**src/rtl/store_buffer.sv**
```systemverilog
// store_buffer: write-posting FIFO between the store-formatting stage and a
// single-ported data memory. Stores drain whenever no load owns the port.
// A load that matches a pending store's word waits until that word is written.
module store_buffer #(
  parameter int unsigned DEPTH = 4
) (
  input  logic        clk,
  input  logic        rst_n,
  input  logic        st_valid,
  input  logic [31:0] st_addr,
  input  logic [31:0] st_data,
  input  logic [3:0]  st_bwe,
  output logic        st_ready,
  input  logic        ld_valid,
  input  logic [31:0] ld_addr,
  output logic        ld_ready,
  output logic        mem_en,
  output logic [29:0] mem_addr,
  output logic [3:0]  mem_we,
  output logic [31:0] mem_din,
  output logic        empty
);

  localparam int unsigned PW = (DEPTH > 1) ? $clog2(DEPTH) : 1;
  localparam int unsigned CW = PW + 1;

  typedef enum logic [1:0] {
    GNT_IDLE,
    GNT_LOAD,
    GNT_STORE
  } grant_t;

  logic [29:0]   waddr_q [DEPTH];
  logic [31:0]   data_q  [DEPTH];
  logic [3:0]    bwe_q   [DEPTH];
  logic [PW-1:0] wr_ptr;
  logic [PW-1:0] rd_ptr;
  logic [CW-1:0] count;

  logic   full;
  logic   enq;
  logic   hit;
  logic   drain;
  grant_t grant;

  // Byte-offset bits are ignored; the memory is word addressed.
  logic unused_addr_bits;
  assign unused_addr_bits = ^{st_addr[1:0], ld_addr[1:0]};

  assign full     = (count == CW'(DEPTH));
  assign st_ready = !full;
  assign empty    = (count == '0);
  assign enq      = st_valid && st_ready && (st_bwe != 4'b0000);

  // Load/store word hazard against every live entry and the store enqueueing now.
  always_comb begin
    logic [PW-1:0] idx;
    hit = 1'b0;
    idx = '0;
    for (int unsigned i = 0; i < DEPTH; i++) begin
      idx = rd_ptr + PW'(i);
      if ((CW'(i) < count) && (waddr_q[idx] == ld_addr[31:2]))
        hit = 1'b1;
    end
    if (enq && (st_addr[31:2] == ld_addr[31:2]))
      hit = 1'b1;
    if (!ld_valid)
      hit = 1'b0;
  end

  // Memory port arbitration: forced drain when full, then loads, then drains.
  always_comb begin
    grant = GNT_IDLE;
    if (full && (count != '0))
      grant = GNT_STORE;
    else if (ld_valid && !hit)
      grant = GNT_LOAD;
    else if (count != '0)
      grant = GNT_STORE;
  end

  // Drive the memory port from the granted requester.
  always_comb begin
    mem_en   = 1'b0;
    mem_addr = '0;
    mem_we   = '0;
    mem_din  = '0;
    ld_ready = 1'b0;
    drain    = 1'b0;
    case (grant)
      GNT_LOAD: begin
        ld_ready = 1'b1;
        mem_en   = 1'b1;
        mem_addr = ld_addr[31:2];
      end
      GNT_STORE: begin
        drain    = 1'b1;
        mem_en   = 1'b1;
        mem_addr = waddr_q[rd_ptr];
        mem_we   = bwe_q[rd_ptr];
        mem_din  = data_q[rd_ptr];
      end
      default: ;
    endcase
  end

  // Entry payload; contents of unused slots are never observed, so no reset.
  always_ff @(posedge clk) begin
    if (enq) begin
      waddr_q[wr_ptr] <= st_addr[31:2];
      data_q[wr_ptr]  <= st_data;
      bwe_q[wr_ptr]   <= st_bwe;
    end
  end

  // Pointers and occupancy; pointers wrap naturally since DEPTH is a power of two.
  always_ff @(posedge clk or negedge rst_n) begin
    if (!rst_n) begin
      wr_ptr <= '0;
      rd_ptr <= '0;
      count  <= '0;
    end else begin
      if (enq)
        wr_ptr <= wr_ptr + 1'b1;
      if (drain)
        rd_ptr <= rd_ptr + 1'b1;
      case ({enq, drain})
        2'b10:   count <= count + 1'b1;
        2'b01:   count <= count - 1'b1;
        default: count <= count;
      endcase
    end
  end

endmodule

```
**config.mk**
```make
export PLATFORM = asap7
export DESIGN_NAME = store_buffer
export DESIGN_NICKNAME = d
export VERILOG_FILES = /design/src/rtl/store_buffer.sv
export SDC_FILE = /design/constraint.sdc
export NUM_CORES = 1
export LEC_CHECK = 0
export BUFFER_PORTS_ARGS = -buffer_cell BUFx2_ASAP7_75t_R
export CAP_MARGIN = 25
export CORE_MARGIN = 3
export CORE_UTILIZATION = 27
export CORNER = WC
export DETAILED_ROUTE_END_ITERATION = 10
export GPL_ROUTABILITY_DRIVEN = 1
export PLACE_DENSITY = 0.53
export SLEW_MARGIN = 10
export SYNTH_ARGS = -nofsm -noshare
export SYNTH_HDL_FRONTEND = slang
export SYNTH_SLANG_ARGS = --single-unit
```
**constraint.sdc**
```tcl
# times in ps, capacitances in fF
create_clock -name clk -period 2060 [get_ports clk]
set_input_delay 103 -clock clk [delete_from_list [all_inputs] [get_ports clk]]
set_output_delay 103 -clock clk [all_outputs]
set_load 2 [all_outputs]
```
==> flow_metrics.py, run 1 <==
metrics = {
    "outcome": {
        "status": "finished, final reports clean",
    },
    "placement": {
        "gp_congestion": 0.626,
        "port_buffers": 169,
        "pre_cts_slack_ps": 755,
        "hpwl_mm": 5.40,
        "dp_cells": 2394,
    },
    "pwr": {
        "p_leak_nw": 2880,
        "clkPwrFrac": 0.100,
        "p_comb_frac": 0.611,
        "power.internal_uw": 623,
        "netSwitchingPower_uw": 412,
        "irDropWorstVdd_uv": 1060,
        "pwr-share-seq": 0.289,
        "switching_share": 0.397,
        "power.density_nw_per_um2": 3810,
    },
    "route": {
        "viasPerCell": 7.81,
        "drt_iter0_markers": 498,
        "wl_m4_um": 903,
        "antenna_left": 0,
        "num_vias": 19135,
        "drtPass1Iterations": 4,
        "wl_m2_mm": 3.03,
        "drc_errors": 0,
        "wl_per_cell_um": 3.03,
        "wl_m3_mm": 3.13,
        "wirelength_mm": 7.43,
    },
    "logic_synthesis": {
        "synthCells": 2120,
        "synth_cell_types": 44,
        "synth_top_cell_by_area": "DFFHQNx1",
        "ys_seq_area_frac": 0.312,
        "synth_top_area_frac": 0.302,
        "ys_warn_count": 1,
        "avgSynthCellArea_um2": 0.120,
        "synth-seq-cells": 271,
        "synth_ff_type": "DFFHQNx1",
        "synth_async_sr_flop_share": 0.0258,
        "synth_area_leaders": "DFFHQNx1, AO21x1, NOR2x1",
        "synth_area_um2": 255,
    },
    "timing": {
        "fin_ws_ps": 598,
        "clock.fmax_mhz": 684,
        "clock_skew_ps": 14.0,
        "setup_tns_ps": 0,
        "min_period_ps": 1462,
        "tightest_slew_ps": 268,
        "hold_viol_final": 0,
        "rsz0062_at_grt": "no",
        "maxSlewHeadroom": 0.163,
        "slew_viol_final": 0,
        "finalSetupViolCount": 0,
        "finalCritPeriodShare": 0.710,
        "holdWs_ps": 10.7,
    },
    "global_routing": {
        "grt_first_pass_wirelength_mm": 10.5,
        "globalRouteOverflowTotal": 0,
        "grt_usage": 0.0629,
        "grt_max_degree": 95,
        "grt_pass1_vias": 16657,
    },
    "clock_network": {
        "tritoncts": "built",
        "worstSkewPairLatency_ps": 132,
        "htreeDepth": 1,
        "cts_setup_buffers": 0,
        "cts-buffers-inserted": 19,
        "path_clk_slew_ps": 24,
        "clock_sinks": 271,
        "hold_buffers": 20,
        "root_buffer": "BUFx8",
        "cts_max_path_buffers": 3,
        "cts_resized": 0,
    },
    "worst_setup_path": {
        "worstPathRequired_ps": 1957,
        "cp-endpoint": "mem_addr[24]",
        "start_kind": "flip-flop",
        "worstReg2RegEnd": "rd_ptr[1]$_DFFE_PN0P_",
        "crit_arrival_ps": 1359,
        "end_kind": "output port",
        "crit_fanout": 89,
        "worstSetupStartpoint": "rd_ptr[0]$_DFFE_PN0P_",
        "regToRegStartpoint": "rd_ptr[0]$_DFFE_PN0P_",
        "r2r_cells": 13,
        "critical_path_class": "reg -> out",
        "worst-r2r-setup-slack_ps": 969,
    },
    "floorplanning": {
        "io-pin-count": 174,
        "start_util": 0.272,
        "die_y_um": 36.8,
        "die_area_um2": 1350,
        "num_rows": 113,
        "fp.dieW_um": 36.8,
        "core_um2": 937,
    },
    "job": {
        "maxCapViolations": 0,
    },
    "final_layout": {
        "layout.nets": 2258,
        "fin_util": 0.291,
        "syn2layout_area_growth_pct": 6.75,
        "antenna_cells": 0,
        "drive_gt1_frac": 0.326,
        "layout_common_cells": "AO21x1, NOR2x1, DFFHQNx1",
        "final_common_cell": "AO21x1",
        "finalNonFillerCells": 2450,
    },
    "min_path": {
        "worstHoldPathType": "in -> reg",
    },
}
layer usage:
layer | vias to the layer above | GRT usage | share of wire
M7 | - | 0 | 0
M6 | 0 | 0.00144 | 0.0026
M5 | 8 | 0.0183 | 0.046
M4 | 144 | 0.0298 | 0.12
M3 | 1094 | 0.111 | 0.42
M2 | 10641 | 0.149 | 0.41
M1 | 7248 | - | -
cells in the mapped netlist (all sizes together) (6+ instances only):
library cell and number:
XOR2 28, AOI21 61, NOR2 287, DFFASRHQN 7, NAND2 141, XNOR2 94, DFFHQN 264, INV 158
AOI211 17, AND5 13, AOI22 10, OAI21 20, AO21 357, AND4 14, OR3 32, AO32 38
OA211 150, AND3 9, OA21 64, AND2 100, OR4 7, OA22 6, BUF 207
how the worst min path moves through the flow:
stage               slack (ps)                      end               startpoint  depth (start not counted)
finish                      11  data_q[0][28]$_DFFE_PP_              st_data[28]                          2
global route                 2  data_q[1][26]$_DFFE_PP_              st_data[26]                          2
CTS                       0.02  data_q[3][10]$_DFFE_PP_              st_data[10]                          2
detailed placement         106  data_q[1][16]$_DFFE_PP_  data_q[1][16]$_DFFE_PP_                          2
global placement           106    rd_ptr[0]$_DFFE_PN0P_                    rst_n                          1
floorplan                   75     count[0]$_DFFE_PN0P_                    rst_n                          0
worst max-delay path: stages (launching register included):
cell and delay [ps]:
DFFASRHQNx1 107, BUFx5 120, BUFx3 144, NAND2x1 34, OA211x2 61, AO21x1 37, XNOR2x2 47, AND5x1 63
AND5x1 59, AND5x1 58, OR3x2 47, OA21x2 135, BUFx2 146, AO32x1 80, BUFx2 38
final cells by class:
cell class                      count  area (um^2)
Clock buffer                       28         7.06
Tap cell                          283         8.25
Tie cell                            7        0.306
Inverter                          158         7.06
Timing Repair Buffer              214         16.7
Fill cell                        4242          665
Multi-Input combinational cell   1483          153
Clock inverter                      6        0.758
Sequential cell                   271         79.6
cells by family after synthesis:
family	count (synthesis)	synth area share
and+or+nand+nor	614	0.215
AOI/OAI and AO/OA	747	0.307
other	1	0.000171
DFF	271	0.312
xor gates and xnor gates	122	0.0766
buffers and inverters	365	0.0894
stage by stage:
stage | power (mW) | instance area (um^2)
final | 1.04 | 273
after global routing | 1.08 | 273
after CTS | 1.04 | 272
after detailed placement | 0.934 | 263
after global placement | 0.930 | 263
after floorplan | 0.846 | 256
power groups by stage:
stage	clock (mW)	sequential, mW	combinational, mW
after CTS	0.106	0.300	0.634
after detailed placement	0	0.304	0.630
after global placement	0	0.303	0.627
after floorplan	0	0.296	0.550
after global routing	0.111	0.304	0.665
final	0.104	0.300	0.634
state kept, by name, indices dropped and copies added, names as in the netlist:
| signal | count |
|---|---|
| rd_ptr | 2 |
| count | 3 |
| data_q | 128 |
| bwe_q | 16 |
| wr_ptr | 2 |
| waddr_q | 120 |
Power figures use the tool's default switching activity.
==> run 2: changes to the inputs <==
Settings changed: PLACE_DENSITY 0.53 to 0.54.
Clock period 2060 ps to 1180 ps, I/O delays scaled along.
==> run 2 against run 1 <==
Compared with the run above:
- flip-flop and latch count stayed put
- sequential share of layout area down 1.0 points
- clock power increased by 78%
- critical path depth decreased by 1
- final area up 3.6%
- wire length barely moved
- critical path type unchanged
- largest cell class unchanged
- largest power group unchanged
==> flow_metrics.py, run 2 (synthesis results as in run 1) <==
metrics = {
    "global_routing": {
        "globalRouteOverflowTotal": 0,
        "grt_usage": 0.0632,
        "grt_first_pass_wirelength_mm": 10.7,
        "grt_pass1_vias": 17576,
        "grt_max_degree": 99,
    },
    "final_layout": {
        "layout_common_cells": "AO21x1, BUFx2, NOR2x1",
        "syn2layout_area_growth_pct": 10.6,
        "regMostFlops": "data_q",
        "final_area_um2": 282,
        "layout.nets": 2384,
        "final_common_cell": "AO21x1",
        "antenna_cells": 0,
        "finalNonFillerCells": 2577,
        "largest_reg_flops": 128,
        "drive_gt1_frac": 0.363,
        "reg_top3": "data_q (128), waddr_q (120), bwe_q (16)",
    },
    "floorplanning": {
        "die_y_um": 36.8,
        "die_area_um2": 1350,
        "io-pin-count": 174,
        "core_um2": 937,
        "num_rows": 113,
        "fp.dieW_um": 36.8,
        "start_util": 0.272,
    },
    "clock_network": {
        "tritoncts": "built",
        "path_clk_slew_ps": 22,
        "htreeDepth": 1,
        "cts-buffers-inserted": 20,
        "clock_sinks": 271,
        "root_buffer": "BUFx8",
        "worstSkewPairLatency_ps": 136,
        "cts_max_path_buffers": 3,
        "cts_setup_buffers": 0,
    },
    "timing": {
        "setup_tns_ps": 0,
        "slew_viol_final": 0,
        "tightest_slew_ps": 270,
        "clock_skew_ps": 13.7,
        "holdWs_ps": 5.26,
        "finalCritPeriodShare": 0.981,
        "hold_viol_final": 0,
        "finalSetupViolCount": 0,
        "maxSlewHeadroom": 0.157,
        "min_period_ps": 1158,
        "clock.fmax_mhz": 864,
        "rsz0062_at_grt": "no",
    },
    "job": {
        "maxCapViolations": 0,
    },
    "worst_setup_path": {
        "worst-r2r-setup-slack_ps": 199,
        "end_kind": "output port",
        "start_kind": "flip-flop",
        "crit_fanout": 98,
        "worstPathRequired_ps": 1121,
        "crit_arrival_ps": 1099,
        "critical_path_class": "reg -> out",
    },
    "route": {
        "viasPerCell": 7.56,
        "antenna_left": 0,
        "wl_per_cell_um": 2.88,
        "wirelength_mm": 7.43,
        "drt_iter0_markers": 363,
        "num_vias": 19495,
        "drtPass1Iterations": 4,
        "drc_errors": 0,
    },
    "pwr": {
        "power_mw": 1.82,
        "p_leak_nw": 2990,
        "power.density_nw_per_um2": 6460,
        "irDropWorstVdd_uv": 2320,
    },
    "placement": {
        "hpwl_mm": 5.43,
        "dp_cells": 2404,
        "place_area_um2": 264,
        "gp_congestion": 0.608,
        "port_buffers": 169,
    },
    "outcome": {
        "status": "finished, final reports clean",
    },
    "min_path": {
        "worstHoldPathType": "in -> reg",
    },
}
## run 2: changes by cell type in the layout (fill, tap and decap cells not counted), moves of 2 or more
cell | before | now
BUFx2 | 196 | 321
INVx3 | 4 | 6
BUFx10 | 5 | 2
BUFx4f | 2 | 0
INVx6 | 1 | 3
BUFx6f | 2 | 8
BUFx3 | 9 | 6
## run 2: what timing repair did
action / CTS / global route
hold buffers: 135 / 1
resized for setup: 0 / 2
setup endpoints to repair: 0 / 42
endpoints found under the hold margin: 271 / 2
## run 2: final timing paths
| check | from | endpoint | depth (start not counted) |
|---|---|---|---|
| worst min-delay path | st_addr[4] | waddr_q[3][2]$_DFFE_PP_ | 3 |
| worst max register to register | rd_ptr[0]$_DFFE_PN0P_ | rd_ptr[1]$_DFFE_PN0P_ | 13 |
| worst max-delay path | rd_ptr[0]$_DFFE_PN0P_ | mem_addr[0] | 13 |
| max in group asynchronous | rst_n | wr_ptr[0]$_DFFE_PN0P_ | 5 |
| min in group asynchronous | rst_n | count[1]$_DFFE_PN0P_ | 5 |
| worst min register to register | bwe_q[1][3]$_DFFE_PP_ | bwe_q[1][3]$_DFFE_PP_ | 2 |
## run 2: metrics by stage
step                       util  worst slack, ps
after detailed placement  0.281              164
after CTS                 0.301             10.4
after floorplan               -              424
after global placement    0.281              168
final                     0.301             22.4
after global routing      0.301             4.47
## run 2: power by group
group | total [mW] | switching, mW | internal, mW | leakage [nW]
clock network | 0.185 | 0.0879 | 0.0969 | 162
registers | 0.524 | 0.102 | 0.421 | 816
logic | 1.11 | 0.537 | 0.574 | 2020
total | 1.82 | 0.727 | 1.09 | 2990
## run 2: per-layer routing
layer | part of all wire | GRT usage | routed length, um | up-vias
M1 | - | - | - | 7501
M2 | 0.39 | 0.143 | 2900 | 10752
M3 | 0.44 | 0.119 | 3290 | 1107
M4 | 0.13 | 0.0322 | 982 | 133
M5 | 0.035 | 0.0143 | 257 | 2
M6 | 0 | 0 | 0 | 0
M7 | 0 | 0 | 0 | -
## run 2: layout make-up
cell class                      instances  area [um^2]
Timing Repair Buffer                  339         25.9
Tap cell                              283         8.25
Tie cell                                7        0.306
Inverter                              158         7.04
Fill cell                            4368          655
Clock inverter                         11         1.78
Multi-Input combinational cell       1483          153
Clock buffer                           25         6.60
Sequential cell                       271         79.6
## run 2: worst max-delay path: stages, from the launching register on
cell and delay [ps]:
DFFASRHQNx1 135, BUFx6f 76, AND2x2 79, AOI21x1 40, AO21x1 49, XNOR2x2 57
AND4x1 26, AND4x1 37, AO33x2 64, OR3x2 73, OA21x2 78, BUFx2 74
AO32x1 62, BUFx2 37
==> run 3: changes to the inputs <==
Settings changed: ABC_AREA from default to 1.
==> run 3 against run 2 <==
Compared with the run above:
- register-to-register slack improved by 5 ps
- synthesized cell count rose by 45%
- wire length rose by 27%
- non-clock buffer count rose by 85
- global-route usage barely moved
- sequential power rose by 3%
- flip-flop and latch count did not move
- core utilization fell by 0.056 points
- final area rose by 32%
- first-iteration DRC count rose by 17%
- critical path depth rose by 5
- combinational power rose by 58%
==> flow_metrics.py, run 3 <==
metrics = {
    "clock_network": {
        "cts_max_path_buffers": 3,
        "root_buffer": "BUFx8",
        "worstSkewPairLatency_ps": 143,
        "path_clk_slew_ps": 24,
        "htreeDepth": 1,
        "cts-buffers-inserted": 20,
        "clock_sinks": 271,
        "tritoncts": "built",
    },
    "timing": {
        "clock.fmax_mhz": 876,
        "min_period_ps": 1141,
        "maxSlewHeadroom": 0.138,
        "finalSetupViolCount": 0,
        "finalCritPeriodShare": 0.967,
        "setup_tns_ps": 0,
        "slew_viol_final": 0,
        "tightest_slew_ps": 276,
        "clock_skew_ps": 18.5,
        "rsz0062_at_grt": "no",
        "hold_viol_final": 0,
    },
    "placement": {
        "hpwl_mm": 6.82,
        "port_buffers": 169,
        "gp_congestion": 0.581,
    },
    "worst_setup_path": {
        "crit_arrival_ps": 1082,
        "worstReg2RegEnd": "count[1]$_DFFE_PN0P_",
        "cp_slowest_stage_delay_ps": 166,
        "cp_slowest_cell": "DFFASRHQNx1",
        "cp_top_family": "simple AND/OR/NAND/NOR gates",
        "regToRegStartpoint": "rd_ptr[1]$_DFFE_PN0P_",
        "critical_path_class": "reg -> out",
        "worstSetupStartpoint": "rd_ptr[0]$_DFFE_PN0P_",
        "cp_cell_sequence": "BUFx10 > BUFx12f > NOR2x1 > NOR2x1 > AND2x2 > OAI21x1 > NAND2x1 > NOR2x1 > NAND2x1 > NOR2x1 > NAND2x1 > NOR2x1 > AOI21x1 > AOI21x1 > NOR2x1 > BUFx8 > AOI21x1 > BUFx2",
        "path_buf_inv": 4,
        "crit_path_frequent_cell": "NOR2x1",
        "crit_fanout": 60,
        "worstPathRequired_ps": 1121,
        "r2r_cells": 17,
        "worst-r2r-setup-slack_ps": 203,
        "start_kind": "flip-flop",
        "end_kind": "output port",
    },
    "logic_synthesis": {
        "ys_warn_count": 1,
        "synth_cell_types": 36,
        "synth-seq-cells": 271,
        "synth_ff_type": "DFFHQNx1",
        "synth_top_cell_by_area": "DFFHQNx1",
        "synth_async_sr_flop_share": 0.0258,
        "ys_seq_area_frac": 0.234,
        "synth_area_leaders": "DFFHQNx1, NOR2x1, NAND2x1",
        "avgSynthCellArea_um2": 0.111,
        "synth_top_area_frac": 0.226,
        "synth_common_cells": "NOR2x1, NAND2x1, AO21x1, OAI21x1",
        "synth_area_um2": 340,
        "yosysMostFrequentCell": "NOR2x1",
        "synthCells": 3065,
    },
    "final_layout": {
        "layout.nets": 3400,
        "antenna_cells": 0,
        "regMostFlops": "data_q",
        "syn2layout_area_growth_pct": 9.86,
        "layout_common_cells": "NOR2x1, NAND2x1, AO21x1",
        "reg_top3": "data_q (128), waddr_q (120), bwe_q (16)",
        "fill_cells": 6069,
        "drive_gt1_frac": 0.197,
        "final_common_cell": "NOR2x1",
        "largest_reg_flops": 128,
    },
    "floorplanning": {
        "io-pin-count": 174,
        "fp.dieW_um": 41.5,
        "die_y_um": 41.5,
        "num_rows": 130,
        "die_area_um2": 1720,
        "start_util": 0.274,
        "core_um2": 1240,
    },
    "pwr": {
        "irDropWorstVdd_uv": 2130,
        "power_mw": 2.48,
        "power.density_nw_per_um2": 6620,
        "p_leak_nw": 3780,
    },
    "route": {
        "wl_per_cell_um": 2.59,
        "drtPass1Iterations": 6,
        "viasPerCell": 7.16,
        "num_vias": 26013,
        "drt_iter0_markers": 425,
        "antenna_left": 0,
        "wirelength_mm": 9.40,
        "drc_errors": 0,
    },
    "min_path": {
        "hold_path_depth": 4,
        "worstHoldPathType": "in -> reg",
        "min_to": "data_q[2][20]$_DFFE_PP_",
        "hold_start": "st_data[20]",
    },
    "global_routing": {
        "grt_pass1_vias": 22988,
        "globalRouteOverflowTotal": 0,
        "grt_first_pass_wirelength_mm": 13.6,
        "grt_max_degree": 83,
        "grt_usage": 0.0630,
    },
    "outcome": {
        "status": "finished, final reports clean",
    },
    "job": {
        "maxCapViolations": 0,
    },
}
[run 3: changes by cell type after synthesis, moves of 30 or more]
cell,before,now
NAND3x1,1,38
OR3x1,31,1
BUFx2,181,150
OA21x2,64,11
AO21x1,356,427
NAND2x1,141,455
AO32x1,38,0
XNOR2x2,94,18
OAI21x1,20,279
AOI21x1,61,264
BUFx3,18,50
OA211x2,150,0
NOR2x1,287,688
[run 3: worst max path at each step]
stage                  end  slack [ps]  depth (start not counted)
2_1_floorplan  mem_din[10]         488                         19
3_3_place_gp   mem_din[27]         152                         18
3_5_place_dp   mem_din[27]         155                         18
4_1_cts        mem_din[27]         0.7                         18
5_1_grt        mem_din[27]           3                         18
6_report       mem_din[25]          39                         18
[run 3: kinds of logic (layout without fill, tap and decap cells)]
family          count (synthesis)  count (layout)  synth area share
buf+inv                       404             642            0.0771
xor+xnor                       46              46            0.0217
other cells                     1               7          0.000129
compound gates               1019            1019             0.316
simple gates                 1324            1324             0.351
flops                         271             271             0.234
[run 3: tightest hold or removal path: stages]
cell,delay (ps)
BUFx2,23
BUFx2,27
BUFx2,31
AO21x1,32
[run 3: report_power, final]
part	leakage, nW	switching [mW]	total [mW]	internal (mW)
clock	160	0.0902	0.185	0.0950
sequential	818	0.119	0.542	0.422
combinational	2800	1.04	1.75	0.705
[run 3: repair_timing]
action | CTS | global route
hold endpoints to repair | 272 | 0
setup buffers | 0 | 11
hold buffers | 183 | 0
resized for setup | 1 | 23
endpoints found under the setup margin | 2 | 66
cloned | 0 | 4
pin swaps | 0 | 2
[run 3: metrics by stage]
stage / hold slack (ps) / worst slack [ps] / cells / instance area [um^2] / utilization
3_5_place_dp: 63.1 / 155 / 3402 / 350 / 0.282
3_3_place_gp: 63.1 / 152 / 3402 / 350 / 0.282
2_1_floorplan: 30.8 / 488 / 3071 / 340 / -
4_1_cts: 0.103 / 0.721 / 3620 / 372 / 0.299
5_1_grt: -0.00452 / 2.70 / 3635 / 374 / 0.301
6_report: 10.7 / 39.0 / 3635 / 374 / 0.301
[run 3: final cells by class]
| type | count | area [um^2] | area share |
|---|---|---|---|
| multi-input cells | 2389 | 234 | 0.627 |
| tie cells | 7 | 0.306 | 0.000819 |
| inverters | 182 | 8.21 | 0.0220 |
| repair buffers | 424 | 33.3 | 0.0892 |
| clock buffers | 26 | 6.50 | 0.0174 |
| repair inverters | 1 | 0.0875 | 0.000234 |
| flip-flops and latches | 271 | 79.6 | 0.213 |
| clock inverters | 9 | 1.79 | 0.00480 |
| well taps | 326 | 9.51 | 0.0254 |
[run 3: metal layers]
layer  routed length, um  track usage  vias to the layer above  share of wire
M3                  4310        0.121                     1015           0.46
M1                     -            -                    10398              -
M2                  4020        0.154                    14441           0.43
M4                   740       0.0176                      159          0.079
M6                     0            0                        0              0
M5                   341       0.0136                        0          0.036
M7                     0            0                        -              0
